$ cat src/rtl/conv_ctrl.sv
`default_nettype none
// conv_ctrl: walks every valid output pixel of the convolution, issuing X/W read addresses and
// MAC strobes, then hands each finished sum to the output FIFO. Rev 1.0
module conv_ctrl #(
  parameter  int R       = 8,
  parameter  int C       = 8,
  parameter  int MAXK    = 5,
  parameter  int MAC_LAT = 3,
  localparam int K_BITS  = $clog2(MAXK + 1),
  localparam int XW      = (R * C > 1) ? $clog2(R * C) : 1,
  localparam int WW      = (MAXK > 1) ? $clog2(MAXK * MAXK) : 1
) (
  input  logic              clk,
  input  logic              reset,
  input  logic              inputs_loaded,
  input  logic [K_BITS-1:0] K,
  output logic [XW-1:0]     X_read_addr,
  output logic [WW-1:0]     W_read_addr,
  output logic              mac_input_valid,
  output logic              mac_init_acc,
  output logic              out_valid,
  input  logic              out_ready,
  output logic              compute_finished
);

  localparam int RW   = $clog2(R + 1);
  localparam int CW   = $clog2(C + 1);
  localparam int DW   = $clog2(MAC_LAT + 1);
  localparam int KLIM = (R < C) ? ((R < MAXK) ? R : MAXK) : ((C < MAXK) ? C : MAXK);

  typedef enum logic [2:0] {IDLE, ISSUE, DRAIN, OUT, DONE} state_t;

  state_t            state_q, state_d;
  logic [K_BITS-1:0] kq_q, kq_d, i_q, i_d, j_q, j_d;
  logic [RW-1:0]     r_q, r_d;
  logic [CW-1:0]     c_q, c_d;
  logic [DW-1:0]     drain_q, drain_d;
  logic [XW-1:0]     x_addr_q, x_addr_d;
  logic [WW-1:0]     w_addr_q, w_addr_d;
  logic              issue_q, issue_d, init_q, init_d;
  logic              mac_valid_q, mac_init_q;
  logic              out_valid_q, out_valid_d, done_q, done_d;
  logic              k_ok, last_col, last_pix;
  logic [31:0]       x_sum, w_sum;

  assign k_ok     = (K != '0) && (32'(K) <= 32'(KLIM));
  assign last_col = (32'(c_q) == 32'(C) - 32'(kq_q));
  assign last_pix = last_col && (32'(r_q) == 32'(R) - 32'(kq_q));

  always_comb begin
    state_d = state_q;
    kq_d    = kq_q;
    r_d     = r_q;
    c_d     = c_q;
    i_d     = i_q;
    j_d     = j_q;
    drain_d = drain_q;
    case (state_q)
      IDLE: begin
        if (inputs_loaded) begin
          kq_d    = K;
          r_d     = '0;
          c_d     = '0;
          i_d     = '0;
          j_d     = '0;
          state_d = k_ok ? ISSUE : DONE;
        end
      end
      ISSUE: begin
        if (j_q == kq_q - K_BITS'(1)) begin
          j_d = '0;
          if (i_q == kq_q - K_BITS'(1)) begin
            i_d     = '0;
            drain_d = '0;
            state_d = DRAIN;
          end else begin
            i_d = i_q + K_BITS'(1);
          end
        end else begin
          j_d = j_q + K_BITS'(1);
        end
      end
      DRAIN: begin
        if (32'(drain_q) == 32'(MAC_LAT - 1)) begin
          state_d = OUT;
        end else begin
          drain_d = drain_q + DW'(1);
        end
      end
      OUT: begin
        if (out_ready) begin
          if (last_pix) begin
            state_d = DONE;
          end else begin
            if (last_col) begin
              c_d = '0;
              r_d = r_q + RW'(1);
            end else begin
              c_d = c_q + CW'(1);
            end
            i_d     = '0;
            j_d     = '0;
            state_d = ISSUE;
          end
        end
      end
      DONE:    state_d = IDLE;
      default: state_d = IDLE;
    endcase
  end

  // Addresses are registered for the term the next cycle will issue; sums are 32-bit so no overflow.
  always_comb begin
    x_sum       = (32'(r_d) + 32'(i_d)) * 32'(C) + 32'(c_d) + 32'(j_d);
    w_sum       = 32'(i_d) * 32'(kq_d) + 32'(j_d);
    issue_d     = (state_d == ISSUE);
    init_d      = issue_d && (i_d == '0) && (j_d == '0);
    x_addr_d    = issue_d ? XW'(x_sum) : x_addr_q;
    w_addr_d    = issue_d ? WW'(w_sum) : w_addr_q;
    out_valid_d = (state_d == OUT);
    done_d      = (state_d == DONE);
  end

  always_ff @(posedge clk) begin
    if (reset) begin
      state_q     <= IDLE;
      kq_q        <= '0;
      r_q         <= '0;
      c_q         <= '0;
      i_q         <= '0;
      j_q         <= '0;
      drain_q     <= '0;
      x_addr_q    <= '0;
      w_addr_q    <= '0;
      issue_q     <= 1'b0;
      init_q      <= 1'b0;
      mac_valid_q <= 1'b0;
      mac_init_q  <= 1'b0;
      out_valid_q <= 1'b0;
      done_q      <= 1'b0;
    end else begin
      state_q     <= state_d;
      kq_q        <= kq_d;
      r_q         <= r_d;
      c_q         <= c_d;
      i_q         <= i_d;
      j_q         <= j_d;
      drain_q     <= drain_d;
      x_addr_q    <= x_addr_d;
      w_addr_q    <= w_addr_d;
      issue_q     <= issue_d;
      init_q      <= init_d;
      // One-cycle delay matches the memory read latency.
      mac_valid_q <= issue_q;
      mac_init_q  <= init_q;
      out_valid_q <= out_valid_d;
      done_q      <= done_d;
    end
  end

  assign X_read_addr      = x_addr_q;
  assign W_read_addr      = w_addr_q;
  assign mac_input_valid  = mac_valid_q;
  assign mac_init_acc     = mac_init_q;
  assign out_valid        = out_valid_q;
  assign compute_finished = done_q;

endmodule
`default_nettype wire

$ cat config.mk
export PLATFORM = asap7
export DESIGN_NAME = conv_ctrl
export DESIGN_NICKNAME = d
export VERILOG_FILES = /design/src/rtl/conv_ctrl.sv
export SDC_FILE = /design/constraint.sdc
export NUM_CORES = 1
export LEC_CHECK = 0
export BUFFER_PORTS_ARGS = -buffer_cell BUFx2_ASAP7_75t_R
export CAP_MARGIN = 20
export CELL_PAD_IN_SITES_DETAIL_PLACEMENT = 0
export CELL_PAD_IN_SITES_GLOBAL_PLACEMENT = 1
export CORE_ASPECT_RATIO = 1.1
export CORE_UTILIZATION = 48
export CORNER = BC
export DETAILED_ROUTE_END_ITERATION = 10
export GPL_TIMING_DRIVEN = 0
export PLACE_DENSITY = 0.83
export SKIP_CTS_REPAIR_TIMING = 1
export SYNTH_ARGS = -nofsm -noshare
export SYNTH_HDL_FRONTEND = slang
export SYNTH_SLANG_ARGS = --single-unit
$ cat constraint.sdc
# times in ps, capacitances in fF
create_clock -name clk -period 644 [get_ports clk]
set_input_delay 161 -clock clk [delete_from_list [all_inputs] [get_ports clk]]
set_output_delay 161 -clock clk [all_outputs]
set_load 5 [all_outputs]
* Yosys cells after proc, flatten, opt, wreduce, memory -nomap -nowiden
Cells that the tools add are included. W data, S select, Z words.
Storage, ports and cells: bits in registers 39, bits of input ports 7, output and inout port bits 15, logic and storage cells 87
Cells by class: $add $sub $neg 11, multipliers 1, $lt $le $gt $ge 1, equality and inequality tests 14, multiplexer cells 35, reduce and logical (&&, ||, !) cells 10
Operators with widths (count):
- $eq A4 B32 Y1 | 2
- $mux W3 | 18
- $mux W4 | 8
- $pmux W3 S3 | 2
- $pmux W4 S2 | 2
- $pmux W3 S4 | 1
- $eq A3 B2 Y1 const B | 3
- $logic_not A3 Y1 | 3
- $add A4 B1 Y4 const B | 2
- $add A3 B1 Y3 const B | 2
- $add A6 B3 Y6 | 1
- $add A6 B4 Y6 | 1
- $eq A3 B1 Y1 const B | 2
- $eq A3 B3 Y1 | 2
- $mux W2 | 3
- $ne A2 B2 Y1 const B | 3
- $add A5 B3 Y5 | 1
- $mul A3 B3 Y5 | 1
- $sub A4 B3 Y5 const A | 1
- $logic_and A1 B1 Y1 | 4
- $pmux W2 S2 | 1
- $reduce_and A4 Y1 | 1
- $add A3 B3 Y3 | 1
- $eq A3 B3 Y1 const B | 1
- other kinds (6) | 6

* Logic depth before layout (Yosys ltp)
Gate-level depths: netlist of run 1.
depth after elaboration 9, gate-level depth with buffers 20, depth with buffers taken out 18

* Worst setup path before layout of run 1
Ideal clock, no wire load.
path kind input port to flip-flop, from input port inputs_loaded, to register w_addr_q[4] (netlist: W_read_addr[4]), setup time 10.1 ps, arrival time 499.6 ps, required time 633.9 ps, slack 134.3 ps, stages on the path 16, buffers on the path 2, cells stage by stage AND2x2 > AND3x1 > BUFx2 > NAND2x1 > OA21x2 > BUFx2 > NOR2x2 > XNOR2x2 > XNOR2x2 > FAx1 > INVx1 > FAx1 > FAx1 > XNOR2x1 > OR5x1 > OA211x2
On the way: word-level cells in the longest chain between the ends 4, elaborated cells between the ends (all ways) 11, those cells by class add/sub (1); mul (1); eq/ne (1); mux (8)
Ends and longest elaborated chain:
- from (decl) | line 15 | input logic inputs_loaded,
- $mux W3 | line 60 | if (inputs_loaded) begin
- $pmux W3 S3 / $mux W3 (equally long branches) | line 58 | case (state_q)
- $mul A3 B3 Y5 | line 115 | w_sum = 32'(i_d) * 32'(kq_d) + 32'(j_d);
- $add A5 B3 Y5 | line 115
- to (signal assigned) | line 150 | w_addr_q <= w_addr_d;
- to (decl) | line 39 | logic [WW-1:0] w_addr_q, w_addr_d;
Parallel ways exist; a longest one is shown, timed or not. A chain may end at the register's enable or synchronous reset.

* Worst setup path in the final report of run 1
Ends and elaborated chain as after synthesis.

==> results of run 1 <==
==> sequential cells by signal, summed over array words and instances (netlist names), 2 cells and up <==
register     flops
j_q              3
r_q              4
state_q          3
i_q              3
X_read_addr      6
drain_q          2
W_read_addr      5
c_q              4
kq_q             3
==> power by group through the flow <==
stage | sequential [W] | combinational (W) | clock, W
3_3_place_gp | 0.000102 | 0.0000621 | 0
2_1_floorplan | 0.000101 | 0.0000529 | 0
3_5_place_dp | 0.000102 | 0.0000624 | 0
6_report | 0.0000980 | 0.0000624 | 0.0000774
4_1_cts | 0.0000980 | 0.0000625 | 0.0000788
5_1_grt | 0.0000983 | 0.0000651 | 0.0000804
==> through the flow <==
stage	hold WS [ps]	utilization (%)	power, W
after floorplan	32.8	-	0.000154
after global placement	33.3	53.1	0.000164
after detailed placement	33.4	53.1	0.000164
after CTS	34.9	54.4	0.000239
after global routing	35.9	54.4	0.000244
final	34.8	54.4	0.000238
==> cells by family after synthesis <==
group / after synthesis / synth area share, %
DFF: 38 / 26.1
adders and majority gates: 7 / 3.37
buffers and inverters: 65 / 9.00
AOI/OAI and AO/OA: 88 / 23.2
and+or+nand+nor: 137 / 30.3
xor gates and xnor gates: 21 / 8.00
==> worst max-delay path: stages <==
cell and delay, ps:
BUFx2 10, AND2x2 16, AND3x1 27, BUFx2 30, NAND2x1 8, OA21x2 13, BUFx2 22, NOR2x2 12
XNOR2x2 27, XNOR2x2 22, FAx1 33, INVx1 14, FAx1 24, FAx1 23, XNOR2x1 22, OR5x1 32
OA211x2 26
==> per-layer routing <==
layer / global-route usage (%) / vias to the layer above
M4: 1.44 / 25
M2: 16.3 / 1695
M3: 16.6 / 129
M7: 0 / -
M1: - / 1238
M6: 0 / 0
M5: 2.42 / 0
==> layout by cell type, fill, tap and decap left out, types with 7 or more instances in the layout <==
cell,count
NAND2x1,17
AO21x1,24
AND2x2,22
OA211x2,15
FAx1,7
DFFHQNx1,38
INVx1,45
OAI21x1,9
BUFx2,36
OR3x1,23
OA21x2,19
OR2x2,9
AND3x1,13
XNOR2x2,13
NOR2x1,29
==> layout make-up <==
cell class              count  area [um2]
fillers                   487        39.5
plain buffers              19        1.79
clock buffers               8        1.15
inverters                  46        2.03
flip-flops and latches     38        11.1
multi-input cells         253        27.5
well taps                  72        2.10
repair buffers             20        1.46
==> final timing paths <==
kind / from / endpoint / slack (ps) / depth (start not counted)
setup / recovery: inputs_loaded / W_read_addr[4] / 158 / 17
hold / removal: issue_q / mac_input_valid / 35 / 1
setup reg to reg: kq_q[1] / W_read_addr[4] / 188 / 19
hold reg to reg: issue_q / mac_input_valid / 35 / 1
==> impl_metrics.yaml, run 1 <==
timing:
  fin_crit_ps: 486
  rsz0062_at_grt: "false"
  tightest_slew_ps: 61.5
  final_max_slew_viol_count: 0
  fin_skew_ps: 3.87
  hold_viol_final: 0
  clock.fmax_ghz: 2.06
  setup_tns_ps: 0
  final-setup-viol-count: 0
  finalCritPeriodShare_pct: 75.4
  final.setup.worst_slack_ps: 158
  slew-limit-headroom_pct: 80.8
logic_synthesis:
  synth-seq-cells: 38
  synth.avg_cell_area_um2: 0.119
  synthFlopType: "DFFHQNx1"
  synth.area.top_cells: "DFFHQNx1, NOR2x1, AO21x1"
  ys_types: 40
  synthMostInstantiatedCell: "INVx1"
  yosys_warnings: 1
  synth_top_area_cell: "DFFHQNx1"
  synth-seq-area-share_pct: 26.1
  syn_area_um2: 42.4
  syn-num-nets: 370
  synth_common_cells: "INVx1, DFFHQNx1, NOR2x1"
  async_flop_share_pct: 0
  synthCells: 356
  yosys.area.top_type_share_pct: 26.1
global_routing:
  grt_pass1_vias: 2866
  overflow: 0
  grt_pass1_wl_um: 1290
  grt_max_degree: 13
  grt_usage_pct: 7.61
clocking:
  clockRootBuffer: "BUFx2"
  clock_sinks: 38
  clk_pin_slew_ps: 29
  cts_max_level: 2
  cts_tree: "built"
  insertion_delay_ps: 41
  cts_buffer_depth: 2
  cts_made_buffers: 5
route:
  vias: 3087
  top_layer_used: "M5"
  wl_m4_um: 41
  antenna_left: 0
  routedWlPerCell_um: 1.71
  routed_wl_um: 780
  vias_per_cell: 6.77
  dr.pass1.iters: 4
  dr.first_iter.drc_count: 77
  wl_m3_um: 402
  drc: 0
  wl_m2_um: 308
die:
  row_count: 36
  die_w_um: 11.0
  initial_core_util_pct: 49.0
  die_h_um: 11.9
  die_area_um2: 130
  core-area_um2: 86.6
  ioPinCount: 22
job:
  drv_cap: 0
placement:
  gp_congestion: 0.560
  port_buffers: 20
  placed_cells: 448
  dpl_cell_area_um2: 46.0
  hpwlAfterDp_um: 613
  place_ws_ps: 108
setup_path:
  crit_fanout: 10
  worst_ep_required_time_ps: 683
  cp-end-kind: "register"
  crit_type: "in -> reg"
  crit_arrival_ps: 525
  crit_path_start_kind: "input port"
finish:
  area_growth_pct: 11.1
  drive_gt1_share_pct: 36.7
  design_area_um2: 47.2
  antennaDiodeCount: 0
  finalNetCount: 397
  post_layout_nonfiller_instances: 456
pwr:
  power_switching_w: 0.0000700
  p_clk_share_pct: 32.6
  p_comb_share_pct: 26.2
  power.density_mw_per_mm2: 5040
  switching_share_pct: 29.4
  p_int_w: 0.000168
  power_frac_seq_pct: 41.2
  ir_worst_vdd_v: 0.00138
  leakagePower_nw: 32.1
run_status:
  status: "complete, no violations"
worst_hold_path:
  hp-class: "reg -> reg"
(Power assumes the default switching activity.)
==> run 2: changes to the inputs <==
--- a/config.mk
+++ b/config.mk
@@ -5,6 +5,7 @@
 export SDC_FILE = /design/constraint.sdc
 export NUM_CORES = 1
 export LEC_CHECK = 0
+export ABC_AREA = 1
 export BUFFER_PORTS_ARGS = -buffer_cell BUFx2_ASAP7_75t_R
 export CAP_MARGIN = 20
 export CELL_PAD_IN_SITES_DETAIL_PLACEMENT = 0
==> constraint.sdc (replaced) <==
# times in ps, capacitances in fF
create_clock -name clk -period 480 [get_ports clk]
set_input_delay 120 -clock clk [delete_from_list [all_inputs] [get_ports clk]]
set_output_delay 120 -clock clk [all_outputs]
set_load 5 [all_outputs]
==> run 2 against run 1 <==
Effect of this change: worst hold slack worse by 2.8 ps; critical path type is now reg -> reg; critical endpoint unchanged; synthesized cell count up 5.3%; sequential cell count unchanged; non-clock buffer count down 5; wire length down 1.9%; highest routed layer unchanged.
==> impl_metrics.yaml, run 2 <==
setup_path:
  crit_slowest_cell: "DFFHQNx1"
  crit_type: "reg -> reg"
  crit_path_start_kind: "register"
  crit_arrival_ps: 461
  cp_slowest_stage_delay_ps: 47
  startpoint: "kq_q[1]"
  crit_fanout: 10
  r2r_slack_ps: 52
  r2r_cells: 19
  cp-end-kind: "register"
  worst_ep_required_time_ps: 513
  crit_chain: "BUFx12f -> AOI21x1 -> INVx4 -> NAND2x2 -> XOR2x1 -> NOR2x2 -> AOI21x1 -> AOI21x1 -> NAND2x2 -> NAND2x1 -> OA21x2 -> XOR2x2 -> FAx1 -> INVx1 -> FAx1 -> FAx1 -> XOR2x2 -> AOI21x1 -> AOI21x1"
  critical_path.reg2reg.startpoint: "kq_q[1]"
  worstReg2RegEnd: "W_read_addr[4]"
  cp_common_cell: "AOI21x1"
  cp-endpoint: "W_read_addr[4]"
logic_synthesis:
  synth-seq-cells: 38
  synth_common_cells: "INVx1, DFFHQNx1, NAND2x1"
  synthMostInstantiatedCell: "INVx1"
  synth-seq-area-share_pct: 24.6
  synth.avg_cell_area_um2: 0.120
  synthFlopType: "DFFHQNx1"
  synth.area.top_cells: "DFFHQNx1, AOI21x1, XOR2x2"
  synth_top_area_cell: "DFFHQNx1"
  syn-num-nets: 389
  yosys_warnings: 1
  async_flop_share_pct: 0
  syn_area_um2: 45.0
  yosys.area.top_type_share_pct: 24.6
  ys_types: 36
  synthCells: 375
worst_hold_path:
  worstHoldPathCells: 1
  hp-class: "reg -> reg"
die:
  die_w_um: 11.2
  initial_core_util_pct: 49.1
  ioPinCount: 22
  die_h_um: 12.2
  row_count: 37
  core-area_um2: 91.7
  die_area_um2: 137
clocking:
  cts_tree: "built"
  clockRootBuffer: "BUFx2"
  cts_max_level: 2
  insertion_delay_ps: 41
  cts_buffer_depth: 2
  clk_pin_slew_ps: 30
  clock_sinks: 38
  cts_made_buffers: 5
pwr:
  p_clk_share_pct: 32.3
  p_comb_share_pct: 30.3
  power_frac_seq_pct: 37.3
  power.density_mw_per_mm2: 7260
  switching_share_pct: 32.0
  ir_worst_vdd_v: 0.00246
  power_switching_w: 0.000116
  p_int_w: 0.000246
  power_w: 0.000362
  leakagePower_nw: 33.4
route:
  routedWlPerCell_um: 1.61
  routed_wl_um: 765
  drc: 0
  antenna_left: 0
  vias: 2939
  dr.first_iter.drc_count: 27
  vias_per_cell: 6.17
  dr.pass1.iters: 3
run_status:
  status: "complete, no violations"
placement:
  port_buffers: 19
  hpwlAfterDp_um: 648
  gp_congestion: 0.536
timing:
  final_max_slew_viol_count: 0
  fin_crit_ps: 428
  tightest_slew_ps: 54.1
  slew-limit-headroom_pct: 83.1
  setup_tns_ps: 0
  whs_ps: 32.0
  hold_viol_final: 0
  final-setup-viol-count: 0
  clock.fmax_ghz: 2.33
  rsz0062_at_grt: "false"
  fin_skew_ps: 4.17
  finalCritPeriodShare_pct: 89.3
finish:
  finalNetCount: 415
  antennaDiodeCount: 0
  area_growth_pct: 10.8
  final_common_cell: "INVx1"
  largest_reg_flops: 6
  final_cell_mix: "INVx1, DFFHQNx1, BUFx2"
  final_core_util_pct: 54.4
  drive_gt1_share_pct: 34.3
global_routing:
  grt_pass1_wl_um: 1290
  grt_usage_pct: 7.30
  grt_max_degree: 14
  grt_pass1_vias: 2897
  overflow: 0
job:
  drv_cap: 0
[run 2: cell count changes in the layout (fill, tap and decap cells not counted), moves of 7 or more]
cell | before | now
NAND2x1 | 17 | 30
AOI21x1 | 6 | 28
OAI21x1 | 9 | 21
XNOR2x2 | 13 | 6
XOR2x2 | 6 | 18
INVx1 | 45 | 60
NAND3x1 | 2 | 9
OR2x2 | 9 | 2
OA211x2 | 15 | 0
OR3x1 | 23 | 0
[run 2: cells by family (layout without fill, tap and decap cells)]
family                   after synthesis  in the layout  share of synthesized area (%)
flip-flops                            38             38                           24.6
AND/OR/NAND/NOR                      121            121                           28.0
XOR/XNOR                              27             27                           9.72
adder cells (fa/ha/maj)                7              7                           3.17
buffers and inverters                 85            112                           11.0
AO/OA/AOI/OAI                         97             97                           23.4
[run 2: area by class of cell]
class | instances | area (um2)
sequential | 38 | 11.1
clock inverter | 1 | 0.0729
clock buffer | 7 | 1.24
tap | 74 | 2.16
timing repair buffer | 19 | 1.39
fill | 517 | 41.8
inverter | 70 | 3.27
buffer | 15 | 1.71
multi-input combinational | 252 | 29.0
[run 2: worst min path at each step]
stage	from	end	slack, ps
2_1_floorplan	init_q	mac_init_acc	33
3_3_place_gp	init_q	mac_init_acc	33
3_5_place_dp	issue_q	mac_input_valid	33
4_1_cts	init_q	mac_init_acc	32
5_1_grt	init_q	mac_init_acc	35
6_report	init_q	mac_init_acc	32
[run 2: per-stage QoR]
stage | cell area [um2] | std cells | setup slack, ps
final | 49.9 | 476 | 51.6
after global routing | 49.9 | 476 | 36.7
after CTS | 49.9 | 476 | 51.1
after detailed placement | 48.6 | 468 | 5.78
after global placement | 48.6 | 468 | 8.08
after floorplan | 45.0 | 375 | 38.1
[run 2: critical path, delay by kind of cell (launching register included)]
| family | cells | cell delay [ps] |
|---|---|---|
| compound gates | 6 | 108 |
| fa+ha+maj | 3 | 84 |
| flops | 1 | 47 |
| buf+inv | 3 | 45 |
| xor+xnor | 3 | 76 |
| simple gates | 4 | 54 |
[run 2: power groups by stage]
stage	logic (W)	registers [W]	clock network (W)
after floorplan	0.0000958	0.000140	0
after global placement	0.000110	0.000140	0
after detailed placement	0.000110	0.000140	0
after CTS	0.000110	0.000135	0.000118
after global routing	0.000115	0.000136	0.000121
final	0.000110	0.000135	0.000117
[run 2: metal layers]
metal / share of wire (%) / GRT usage (%) / wire length (um)
M2: 39 / 15.9 / 302
M3: 53 / 16.1 / 404
M4: 5.2 / 1.56 / 40
M5: 2.2 / 1.63 / 17
M6: 0 / 0 / 0
M7: 0 / 0 / 0
==> run 3: changes to the inputs <==
--- a/config.mk
+++ b/config.mk
@@ -11,11 +11,11 @@
 export CELL_PAD_IN_SITES_DETAIL_PLACEMENT = 0
 export CELL_PAD_IN_SITES_GLOBAL_PLACEMENT = 1
 export CORE_ASPECT_RATIO = 1.1
-export CORE_UTILIZATION = 48
+export CORE_UTILIZATION = 40
 export CORNER = BC
 export DETAILED_ROUTE_END_ITERATION = 10
 export GPL_TIMING_DRIVEN = 0
-export PLACE_DENSITY = 0.83
+export PLACE_DENSITY = 0.71
 export SKIP_CTS_REPAIR_TIMING = 1
 export SYNTH_ARGS = -nofsm -noshare
 export SYNTH_HDL_FRONTEND = slang
==> run 3 against run 2 <==
Effect of this change: critical endpoint unchanged; final cell count up 1.3%; sequential power about the same; fmax up 1.2%.
==> impl_metrics.yaml, run 3 (synthesized netlist as in run 2, its figures left out) <==
setup_path:
  startpoint: "kq_q[1]"
  cp-end-kind: "register"
  worstReg2RegEnd: "W_read_addr[4]"
  r2r_cells: 19
  crit_fanout: 10
  worst_ep_required_time_ps: 516
  crit_path_start_kind: "register"
  r2r_slack_ps: 56
  crit_arrival_ps: 459
  cp-endpoint: "W_read_addr[4]"
  critical_path.reg2reg.startpoint: "kq_q[1]"
  crit_type: "reg -> reg"
job:
  drv_cap: 0
run_status:
  status: "complete, no violations"
timing:
  hold_viol_final: 0
  finalCritPeriodShare_pct: 88.2
  final_max_slew_viol_count: 0
  fin_skew_ps: 2.64
  tightest_slew_ps: 53.5
  clock.fmax_ghz: 2.36
  fin_crit_ps: 424
  slew-limit-headroom_pct: 83.3
  final-setup-viol-count: 0
  setup_tns_ps: 0
  rsz0062_at_grt: "false"
clocking:
  cts_max_level: 2
  clk_pin_slew_ps: 19
  clock_sinks: 38
  cts_buffer_depth: 2
  cts_made_buffers: 5
  clockRootBuffer: "BUFx4"
  insertion_delay_ps: 43
  cts_tree: "built"
pwr:
  p_comb_share_pct: 29.5
  power_switching_w: 0.000116
  ir_worst_vdd_v: 0.00248
  power_w: 0.000373
  power_frac_seq_pct: 36.2
  leakagePower_nw: 33.6
  p_clk_share_pct: 34.3
  switching_share_pct: 31.2
  power.density_mw_per_mm2: 7430
  p_int_w: 0.000257
route:
  routed_wl_um: 810
  dr.first_iter.drc_count: 17
  vias_per_cell: 5.99
  dr.pass1.iters: 3
  vias: 2885
  routedWlPerCell_um: 1.68
  antenna_left: 0
  drc: 0
placement:
  port_buffers: 19
  hpwlAfterDp_um: 682
  gp_congestion: 0.521
worst_hold_path:
  hp-start: "init_q"
  hp-class: "reg -> reg"
global_routing:
  overflow: 0
  grt_pass1_wl_um: 1360
  grt_max_degree: 14
  grt_usage_pct: 6.56
  grt_pass1_vias: 2865
die:
  die_area_um2: 159
  die_h_um: 13.1
  die_w_um: 12.1
  row_count: 40
  core-area_um2: 108
  ioPinCount: 22
  initial_core_util_pct: 41.5
finish:
  largest_reg_flops: 6
  antennaDiodeCount: 0
  final_cell_mix: "INVx1, DFFHQNx1, NAND2x1"
  finalNetCount: 415
  multi_input_area_um2: 29.0
  area_growth_pct: 11.5
  final_common_cell: "INVx1"
  fillers: 584
  seq_area_um2: 11.1
  drive_gt1_share_pct: 34.3
-- run 3: cell types whose count changed in the layout (fill, tap and decap cells not counted) --
cell	previous run	this run
BUFx4	0	5
BUFx2	33	28
-- run 3: how the worst min path moves through the flow --
stage               slack [ps]  cells past startpoint              end
floorplan                   33                      1     mac_init_acc
global route                34                      1  mac_input_valid
finish                      33                      1     mac_init_acc
CTS                         33                      1     mac_init_acc
detailed placement          33                      1     mac_init_acc
global placement            33                      1  mac_input_valid
-- run 3: layout make-up --
class / count / share of cell area (%)
sequential: 38 / 22.1
timing repair buffer: 19 / 2.76
multi-input combinational: 252 / 57.7
clock buffer: 7 / 2.76
clock inverter: 1 / 0.145
buffer: 15 / 3.40
tap: 80 / 4.65
inverter: 70 / 6.51
-- run 3: worst max-delay path, stage by stage (launching register included) --
cell and delay, ps:
DFFHQNx1 44, BUFx12f 20, AOI21x1 25, INVx4 12
NAND2x2 11, XOR2x1 20, NOR2x2 13, AOI21x1 22
AOI21x1 22, NAND2x2 18, NAND2x1 13, OA21x2 20
XOR2x2 25, FAx1 33, INVx1 14, FAx1 24
FAx1 27, XOR2x2 32, AOI21x1 8, AOI21x1 9
-- run 3: power by group through the flow --
stage	Combinational, W	Clock [W]	Sequential (W)
final	0.000110	0.000128	0.000135
after detailed placement	0.000111	0	0.000140
after floorplan	0.0000958	0	0.000140
after CTS	0.000111	0.000129	0.000135
after global routing	0.000115	0.000133	0.000135
after global placement	0.000110	0	0.000140
-- run 3: layer usage --
layer | global-route usage (%) | routed length [um]
M2 | 14.7 | 343
M3 | 13.9 | 423
M4 | 1.42 | 26
M5 | 1.52 | 16
M6 | 0 | 0
M7 | 0 | 0
-- run 3: stage by stage --
stage | instances | instance area [um2] | hold slack [ps] | utilization (%) | setup WS, ps
2_1_floorplan | 375 | 45.0 | 32.8 | - | 38.1
3_3_place_gp | 474 | 48.7 | 33.0 | 44.9 | 6.87
3_5_place_dp | 474 | 48.7 | 33.2 | 44.9 | 4.63
4_1_cts | 482 | 50.2 | 33.2 | 46.3 | 55.7
5_1_grt | 482 | 50.2 | 34.2 | 46.3 | 38.0
6_report | 482 | 50.2 | 33.0 | 46.3 | 56.5
